File: config.mk
export PLATFORM = ihp-sg13g2
export DESIGN_NAME = up_ctrl_hs
export DESIGN_NICKNAME = d
export VERILOG_FILES = /design/src/rtl/up_ctrl_hs.sv
export SDC_FILE = /design/constraint.sdc
export NUM_CORES = 1
export LEC_CHECK = 0
export BUFFER_PORTS_ARGS = -buffer_cell sg13g2_buf_2
export CORE_MARGIN = 18
export CORE_UTILIZATION = 50
export DETAILED_ROUTE_END_ITERATION = 8
export PLACE_DENSITY = 0.78
export SYNTH_ARGS = -nofsm -noshare
export SYNTH_HDL_FRONTEND = slang
export SYNTH_SLANG_ARGS = --single-unit
File: constraint.sdc
create_clock -name CLK -period 1.55 [get_ports CLK]
set_clock_uncertainty 0.15 [all_clocks]
set_input_delay 0.31 -clock CLK [delete_from_list [all_inputs] [get_ports CLK]]
set_output_delay 0.31 -clock CLK [all_outputs]
set_load 0.02 [all_outputs]
File: src/rtl/up_ctrl_hs.sv
// Multicycle control unit for the RV64I-subset datapath. Memory accesses use a
// req/ack handshake with a wait timeout. Errors are sticky. Retired instructions are counted.
module up_ctrl_hs #(
  parameter int MEM_TIMEOUT = 16,
  parameter int CNT_W       = 32
) (
  input  logic             CLK,
  input  logic             RST,
  input  logic [6:0]       op_code,
  input  logic [2:0]       funct3,
  input  logic [6:0]       funct7,
  input  logic             zero_alu,
  input  logic             imem_ack,
  input  logic             dmem_ack,
  output logic             imem_req,
  output logic             dmem_req,
  output logic             dmem_we,
  output logic             load_ir,
  output logic             write_pc,
  output logic             write_reg_a,
  output logic             write_reg_b,
  output logic             wr_alu_out,
  output logic             wr_mdr,
  output logic             wr_banco_reg,
  output logic [1:0]       sel_mux_a,
  output logic [1:0]       sel_mux_b,
  output logic             sel_mux_data,
  output logic             pc_src,
  output logic [2:0]       operacao,
  output logic             err,
  output logic [1:0]       err_code,
  output logic [CNT_W-1:0] retired
);

  localparam int WAIT_W = (MEM_TIMEOUT > 0) ? $clog2(MEM_TIMEOUT + 1) : 1;

  typedef enum logic [3:0] {
    S_RESET  = 4'd0,
    S_FETCH  = 4'd1,
    S_DECODE = 4'd2,
    S_EXEC_R = 4'd3,
    S_EXEC_I = 4'd4,
    S_LUI    = 4'd5,
    S_ADDR   = 4'd6,
    S_MEM_RD = 4'd7,
    S_MEM_WB = 4'd8,
    S_MEM_WR = 4'd9,
    S_WB_ALU = 4'd10,
    S_BRANCH = 4'd11,
    S_ERROR  = 4'd12
  } state_t;

  state_t            state_q, state_d;
  logic [WAIT_W-1:0] wait_q, wait_d;
  logic [1:0]        err_code_q, err_code_d;
  logic [CNT_W-1:0]  retired_q, retired_d;

  logic [2:0] r_op_s;
  logic       r_valid_s, i_valid_s, a_valid_s, br_valid_s, br_taken_s;
  logic       timeout_s, in_access_s, retire_s;

  // Instruction field decode shared by next-state and output logic
  always_comb begin
    r_op_s = 3'b000;
    if (funct3 == 3'b000 && funct7 == 7'b0000000) begin
      r_op_s = 3'b001;
    end else if (funct3 == 3'b000 && funct7 == 7'b0100000) begin
      r_op_s = 3'b010;
    end else if (funct3 == 3'b111 && funct7 == 7'b0000000) begin
      r_op_s = 3'b011;
    end else begin
      r_op_s = 3'b000;
    end
    r_valid_s  = (r_op_s != 3'b000);
    i_valid_s  = (funct3 == 3'b000);
    a_valid_s  = (funct3 == 3'b011);
    br_valid_s = (funct3 == 3'b000) || (funct3 == 3'b001);
    br_taken_s = ((funct3 == 3'b000) && zero_alu) || ((funct3 == 3'b001) && !zero_alu);
    timeout_s  = (MEM_TIMEOUT != 0) && (wait_q == WAIT_W'(MEM_TIMEOUT));
  end

  // State, wait counter, error code and retire counter registers
  always_ff @(posedge CLK) begin
    if (RST) begin
      state_q    <= S_RESET;
      wait_q     <= '0;
      err_code_q <= 2'b00;
      retired_q  <= '0;
    end else begin
      state_q    <= state_d;
      wait_q     <= wait_d;
      err_code_q <= err_code_d;
      retired_q  <= retired_d;
    end
  end

  // Next-state decode; ack in the limit cycle takes priority over the timeout
  always_comb begin
    state_d    = state_q;
    err_code_d = err_code_q;
    case (state_q)
      S_RESET: state_d = S_FETCH;
      S_FETCH: begin
        if (imem_ack) begin
          state_d = S_DECODE;
        end else if (timeout_s) begin
          state_d    = S_ERROR;
          err_code_d = 2'b10;
        end else begin
          state_d = S_FETCH;
        end
      end
      S_DECODE: begin
        case (op_code)
          7'b0110011: state_d = S_EXEC_R;
          7'b0010011: state_d = S_EXEC_I;
          7'b0000011: state_d = S_ADDR;
          7'b0100011: state_d = S_ADDR;
          7'b1100011: state_d = S_BRANCH;
          7'b0110111: state_d = S_LUI;
          default: begin
            state_d    = S_ERROR;
            err_code_d = 2'b01;
          end
        endcase
      end
      S_EXEC_R: begin
        if (r_valid_s) begin
          state_d = S_WB_ALU;
        end else begin
          state_d    = S_ERROR;
          err_code_d = 2'b01;
        end
      end
      S_EXEC_I: begin
        if (i_valid_s) begin
          state_d = S_WB_ALU;
        end else begin
          state_d    = S_ERROR;
          err_code_d = 2'b01;
        end
      end
      S_LUI: state_d = S_WB_ALU;
      S_ADDR: begin
        if (!a_valid_s) begin
          state_d    = S_ERROR;
          err_code_d = 2'b01;
        end else if (op_code == 7'b0000011) begin
          state_d = S_MEM_RD;
        end else begin
          state_d = S_MEM_WR;
        end
      end
      S_MEM_RD: begin
        if (dmem_ack) begin
          state_d = S_MEM_WB;
        end else if (timeout_s) begin
          state_d    = S_ERROR;
          err_code_d = 2'b11;
        end else begin
          state_d = S_MEM_RD;
        end
      end
      S_MEM_WR: begin
        if (dmem_ack) begin
          state_d = S_FETCH;
        end else if (timeout_s) begin
          state_d    = S_ERROR;
          err_code_d = 2'b11;
        end else begin
          state_d = S_MEM_WR;
        end
      end
      S_MEM_WB: state_d = S_FETCH;
      S_WB_ALU: state_d = S_FETCH;
      S_BRANCH: begin
        if (br_valid_s) begin
          state_d = S_FETCH;
        end else begin
          state_d    = S_ERROR;
          err_code_d = 2'b01;
        end
      end
      S_ERROR: state_d = S_ERROR;
      default: begin
        state_d    = S_RESET;
        err_code_d = 2'b00;
      end
    endcase
  end

  // Wait counter restarts whenever an access state is entered or left
  always_comb begin
    in_access_s = (state_q == S_FETCH) || (state_q == S_MEM_RD) || (state_q == S_MEM_WR);
    retire_s    = (state_d == S_FETCH) &&
                  ((state_q == S_WB_ALU) || (state_q == S_MEM_WB) ||
                   (state_q == S_MEM_WR) || (state_q == S_BRANCH));
    if (in_access_s && (state_d == state_q) && (MEM_TIMEOUT != 0)) begin
      wait_d = wait_q + WAIT_W'(1);
    end else begin
      wait_d = '0;
    end
    if (retire_s) begin
      retired_d = retired_q + CNT_W'(1);
    end else begin
      retired_d = retired_q;
    end
  end

  // Control outputs decoded from the current state
  always_comb begin
    imem_req     = 1'b0;
    dmem_req     = 1'b0;
    dmem_we      = 1'b0;
    load_ir      = 1'b0;
    write_pc     = 1'b0;
    write_reg_a  = 1'b0;
    write_reg_b  = 1'b0;
    wr_alu_out   = 1'b0;
    wr_mdr       = 1'b0;
    wr_banco_reg = 1'b0;
    sel_mux_a    = 2'b00;
    sel_mux_b    = 2'b00;
    sel_mux_data = 1'b0;
    pc_src       = 1'b0;
    operacao     = 3'b000;
    err          = 1'b0;
    case (state_q)
      S_FETCH: begin
        imem_req  = 1'b1;
        sel_mux_b = 2'b01;
        operacao  = 3'b001;
        load_ir   = imem_ack;
        write_pc  = imem_ack;
      end
      S_DECODE: begin
        write_reg_a = 1'b1;
        write_reg_b = 1'b1;
        wr_alu_out  = 1'b1;
        sel_mux_b   = 2'b11;
        operacao    = 3'b001;
      end
      S_EXEC_R: begin
        sel_mux_a  = 2'b01;
        wr_alu_out = 1'b1;
        operacao   = r_op_s;
      end
      S_EXEC_I, S_ADDR: begin
        sel_mux_a  = 2'b01;
        sel_mux_b  = 2'b10;
        operacao   = 3'b001;
        wr_alu_out = 1'b1;
      end
      S_LUI: begin
        sel_mux_a  = 2'b10;
        sel_mux_b  = 2'b10;
        operacao   = 3'b001;
        wr_alu_out = 1'b1;
      end
      S_MEM_RD: begin
        dmem_req = 1'b1;
        wr_mdr   = dmem_ack;
      end
      S_MEM_WB: begin
        wr_banco_reg = 1'b1;
        sel_mux_data = 1'b1;
      end
      S_MEM_WR: begin
        dmem_req = 1'b1;
        dmem_we  = 1'b1;
      end
      S_WB_ALU: wr_banco_reg = 1'b1;
      S_BRANCH: begin
        sel_mux_a = 2'b01;
        operacao  = 3'b010;
        write_pc  = br_taken_s;
        pc_src    = br_taken_s;
      end
      S_ERROR: err = 1'b1;
      default: err = 1'b0;
    endcase
  end

  assign err_code = err_code_q;
  assign retired  = retired_q;

endmodule
==> flow_metrics.env, run 1 <==
export IMPL_status="complete, but fails checks"
export IMPL_violations="setup timing"
export IMPL_area_growth_pct=47.94
export IMPL_slew_limit_headroom_pct=92.01
export IMPL_tapCellCount=0
export IMPL_final_hold_violation_count=0
export IMPL_antenna_left=0
export IMPL_drtIter0Drc=309
export IMPL_period_share_pct=109.6
export IMPL_wirelength_metal2_um=7715
export IMPL_coreArea_mm2=0.01048
export IMPL_io_pins=76
export IMPL_wl_metal3_um=5620
export IMPL_yosysSeqAreaShare_pct=39.48
export IMPL_max_stage_delay_ps=200
export IMPL_antenna_found_initial=0
export IMPL_firstDrtPassIters=4
export IMPL_end_kind="flop"
export IMPL_finalMaxSlewViolations=0
export IMPL_finalCoreUtilization_pct=75.30
export IMPL_layout_nets=638
export IMPL_drv_fanout=0
export IMPL_cts_max_path_buffers=2
export IMPL_io_buffers=74
export IMPL_rsz0062_at_grt="yes"
export IMPL_grt_usage_pct=9.070
export IMPL_initial_utilization_pct=50.90
export IMPL_syn_inst=365
export IMPL_max_cap_viol_count=0
export IMPL_antenna_cells=0
export IMPL_start_kind="flop"
export IMPL_htreeDepth=3
export IMPL_rows=27
export IMPL_setup_viol=22
export IMPL_gp_congestion=0.5072
export IMPL_leakage_nw=214.9
export IMPL_drive_gt1_share_pct=28.99
export IMPL_final_common_cell="buf_1"
export IMPL_dpl_worst_slack_ps=-191.6
export IMPL_post_route_min_period_ps=1699
export IMPL_wirelength_um=14440
export IMPL_powerDensity_mw_per_mm2=329.7
export IMPL_die_height_um=139.3
export IMPL_yosysWarnings=1
export IMPL_slowest_stage="dfrbpq_2"
export IMPL_crit_type="reg -> reg"
export IMPL_wl_per_cell_um=23.24
export IMPL_final_cell_mix="buf_1, buf_2, nor2_1"
export IMPL_grt_max_degree=9
export IMPL_dieArea_mm2=0.01941
export IMPL_clk_pin_slew_ps=50
export IMPL_avgSynthCellArea_um2=14.62
export IMPL_ys_ff_latch=43
export IMPL_tightest_slew_ps=200.2
export IMPL_peakVddDrop_mv=6.525
export IMPL_min_path_type="in -> reg"
export IMPL_vias=3482
export IMPL_setup_slack_ps=-149.2
export IMPL_post_dp_hpwl_um=9833
export IMPL_cts_root_buf="buf_4"
export IMPL_cp_required_ps=1480
export IMPL_cts_tree="built"
export IMPL_fmax_ghz=0.5885
export IMPL_viasPerCell=5.607
export IMPL_grt_pass1_wl_um=20310
export IMPL_worstPathMaxFanout=8
export IMPL_p_total_mw=2.603
export IMPL_synth_distinct_cells=39
export IMPL_overflow=0
export IMPL_path_cells="and4_1, nand2_2, nor4_2, nand4_1, buf_4, buf_8, nor3_2, xnor2_1, nor2_1"
export IMPL_worstPathArrival_ps=1630
export IMPL_drc=0
export IMPL_fp_dieW_um=139.3
export IMPL_clock_latency_ps=230
export IMPL_synthesis_area_mm2=0.005336
export IMPL_grt_pass1_vias=3262
export IMPL_wl_metal4_um=1099
export IMPL_cts_made_buffers=9
export IMPL_clkSinkCount=43
-- cells by family (layout without fill, tap and decap cells) --
group,count (synthesis),count (layout),share of synthesized area (%)
AOI/OAI and AO/OA,44,44,7.987
xor gates and xnor gates,36,36,9.793
buffers and inverters,42,256,7.005
DFF,43,43,39.48
other,2,44,0.2720
and+or+nand+nor,198,198,35.47
-- power breakdown --
group          total [mW]  switching, mW  internal, mW
Combinational       0.548          0.297         0.251
Sequential           1.55         0.0181          1.53
Clock               0.506          0.268         0.238
-- area by class of cell --
cell class | count | area, um^2
inverter | 22 | 147.0
tie | 44 | 319.3
timing repair buffer | 218 | 2076
clock inverter | 5 | 27.22
sequential | 43 | 2125
fill | 466 | 2589
multi-input combinational | 278 | 3055
clock buffer | 11 | 145.2
-- timing repair --
item,in CTS,in global routing
gates resized for setup,17,60
setup buffers,11,29
setup endpoints to repair,22,49
pin swaps,7,38
hold buffers,0,0
-- critical path: cells and delay by family (launching register included) --
family                    cells  cell delay, ps
buffers and inverters         2             250
and+or+nand+nor               6             820
xor gates and xnor gates      1             120
DFF                           1             200
-- cells in the mapped netlist, drive strengths merged --
master,n,area (um^2)
and2,8,72.58
tiehi,1,7.258
nand4,14,152.4
dlygate4sd2,2,29.03
dfrbpq,43,2107
o21ai,15,136.1
nor4,20,283.0
nand3,13,117.9
xnor2,29,420.9
nand2b,16,156.0
nor2b,6,58.06
nand2,18,134.3
or4,3,45.36
or2,1,9.072
a22oi,5,54.24
a21o,2,25.40
a221oi,2,29.03
inv,22,119.8
or3,4,50.80
and3,1,12.70
and4,2,29.03
tielo,1,7.258
nor2,61,450.0
a21oi,20,181.4
nor3,26,257.6
xor2,7,101.6
nand3b,5,63.50
buf,18,225.0
-- stage by stage --
stage	cell area [um^2]	instances	hold slack (ps)	setup TNS [ps]
floorplan	5721	407	142.2	-1023
global placement	7011	566	155.4	-3350
detailed placement	7011	566	158.1	-4136
CTS	7339	592	84.30	-18.80
finish	7894	621	96.40	-594.0
global route	7894	621	81.73	-4136
-- path summary, 6_finish.rpt --
kind / start / endpoint / slack [ps] / cells after the start
setup / recovery: retired[4] / retired[24] / -150 / 9
hold / removal: RST / retired[14] / 100 / 2
setup reg to reg: retired[4] / retired[24] / -150 / 9
hold reg to reg: err_code[1] / err_code[1] / 170 / 2
-- routing by layer --
layer | up-vias | GRT usage [%] | share of wire [%]
Metal5 | - | 0 | 0
Metal4 | 0 | 0 | 7.6
Metal3 | 178 | 13.08 | 39
Metal2 | 1549 | 24.70 | 53
Metal1 | 1755 | - | -
-- state kept, by name, summed over array words and instances (netlist names) --
signal and flops:
retired 32, state_q 4, wait_q 5, err_code 2
Power figures use the tool's default switching activity.
==> run 2: changes to the inputs <==
- CORE_UTILIZATION: 50 -> 45
- PLACE_DENSITY: 0.78 -> 0.71
==> run 2 against run 1 <==
Effect of this change:
- the run now ends clean
- via count shrank 8.6%
- routed wire length shrank 14%
- critical path depth shrank 2
- cell area shrank 4.7%
- clock power shrank 3%
- final cell count shrank 4.0%
- hold slack gained 17 ps
- sequential share of layout area grew 1.3 points
- die area grew 8.2%
- combinational power shrank 13%
- sequential cell count is the same
- largest cell class unchanged
==> flow_metrics.env, run 2 (synthesis gave the netlist of run 1 again) <==
export IMPL_cts_hold_buf=0
export IMPL_post_route_min_period_ps=1543
export IMPL_cts_max_path_buffers=2
export IMPL_slew_limit_headroom_pct=91.98
export IMPL_globalRoutemetal4Util_pct=0.2189
export IMPL_p_comb_share_pct=19.0
export IMPL_p_int_mw=1.981
export IMPL_io_buffers=74
export IMPL_antenna_found_initial=0
export IMPL_wl_per_cell_um=20.77
export IMPL_power_frac_seq_pct=61.5
export IMPL_io_pins=76
export IMPL_wl_metal4_um=530
export IMPL_firstDrtPassIters=4
export IMPL_die_height_um=144.9
export IMPL_clk_pin_slew_ps=50
export IMPL_grt_max_degree=9
export IMPL_critPathMostFrequentCell="buf_2"
export IMPL_grt_pass1_wl_um=19400
export IMPL_gp_congestion=0.5061
export IMPL_layout_nets=613
export IMPL_crit_type="in -> out"
export IMPL_leakage_nw=282.5
export IMPL_critPathTopFamily="buffers and inverters"
export IMPL_drtIter0Drc=318
export IMPL_fmax_ghz=0.6483
export IMPL_wirelength_um=12380
export IMPL_start_kind="input port"
export IMPL_viasPerCell=5.342
export IMPL_period_share_pct=99.52
export IMPL_status="completed"
export IMPL_drive_gt1_share_pct=28.36
export IMPL_metal3_usage_pct=11.32
export IMPL_grt_use_metal2_pct=21.34
export IMPL_clockPowerShare_pct=19.5
export IMPL_worstPathArrival_ps=1080
export IMPL_cts_made_buffers=9
export IMPL_rsz0062_at_grt="yes"
export IMPL_coreArea_mm2=0.01148
export IMPL_htreeDepth=3
export IMPL_wirelength_metal2_um=6902
export IMPL_cts_root_buf="buf_4"
export IMPL_powerDensity_mw_per_mm2=334.5
export IMPL_clkSinkCount=43
export IMPL_final_setup_tns_ps=0
export IMPL_area_growth_pct=40.97
export IMPL_post_dp_hpwl_um=9613
export IMPL_antenna_left=0
export IMPL_drc=0
export IMPL_drv_fanout=0
export IMPL_cp_required_ps=1090
export IMPL_dieArea_mm2=0.02099
export IMPL_min_path_type="in -> reg"
export IMPL_wl_metal3_um=4948
export IMPL_grt_pass1_vias=3139
export IMPL_sw_frac_of_total_pct=21.29
export IMPL_path_cells="buf_2, buf_1, nand4_1, a21oi_2, nand2_1, o21ai_1, buf_2"
export IMPL_grt_usage_pct=7.894
export IMPL_peakVddDrop_mv=5.238
export IMPL_cts_tree="built"
export IMPL_power_switching_uw=535.7
export IMPL_stdcell_area_mm2=0.007523
export IMPL_initial_utilization_pct=46.48
export IMPL_overflow=0
export IMPL_placed_area_mm2=0.006855
export IMPL_largest_reg_flops=32
export IMPL_max_cap_viol_count=0
export IMPL_rows=28
export IMPL_antenna_cells=0
export IMPL_p_total_mw=2.517
export IMPL_slowest_stage="nand4_1"
export IMPL_worst_path_buf_inv=3
export IMPL_setup_viol=0
export IMPL_finalMaxSlewViolations=0
export IMPL_fp_dieW_um=144.9
export IMPL_end_kind="output pin"
export IMPL_max_stage_delay_ps=160
export IMPL_vias=3184
export IMPL_final_hold_violation_count=0
export IMPL_clock_latency_ps=240
export IMPL_tapCellCount=0
export IMPL_final_common_cell="buf_2"
export IMPL_tightest_slew_ps=201.1
export IMPL_top_usage_layer="Metal2"
export IMPL_worstPathMaxFanout=4
export IMPL_final_cell_mix="buf_2, buf_1, nor2_1"
-- run 2: metrics by stage --
stage / hold slack [ps] / cells / setup slack (ps) / util (%)
6_report: 113.3 / 596 / 7.437 / 65.52
5_1_grt: 99.21 / 596 / -87.51 / 65.52
4_1_cts: 107.9 / 578 / -16.36 / 62.67
3_5_place_dp: 147.7 / 549 / -183.1 / 59.70
3_3_place_gp: 144.4 / 549 / -127.2 / 59.70
2_1_floorplan: 142.2 / 407 / -72.67 / -
-- run 2: area by class of cell --
class                      instances  area (um^2)
sequential                        43         2121
multi-input combinational        278         3057
tie                               44        319.3
fill                             620         3959
timing repair buffer             193         1733
clock buffer                      11        145.2
inverter                          22        119.8
clock inverter                     5        27.22
-- run 2: metal layers --
metal	share of wire, %	vias up
Metal3	40	107
Metal1	-	1694
Metal4	4.3	0
Metal5	0	-
Metal2	56	1383
-- run 2: timing repair --
item | CTS | global route
setup endpoints to repair | 34 | 48
pin swaps | 5 | 33
resized for setup | 13 | 33
setup buffers | 14 | 20
-- run 2: path summary, 6_finish.rpt --
check	startpoint	end	slack (ps)	cells past startpoint
max	funct3[1]	operacao[0]	7	7
max reg2reg	state_q[1]	retired[9]	20	10
min	RST	err_code[0]	110	2
min reg2reg	err_code[1]	err_code[1]	160	2
-- run 2: power groups by stage --
stage	logic (mW)	clock network, mW	registers (mW)
after global placement	0.393	0	1.56
after CTS	0.422	0.508	1.55
final	0.478	0.490	1.55
after global routing	0.519	0.554	1.55
after floorplan	0.238	0	1.56
after detailed placement	0.397	0	1.57
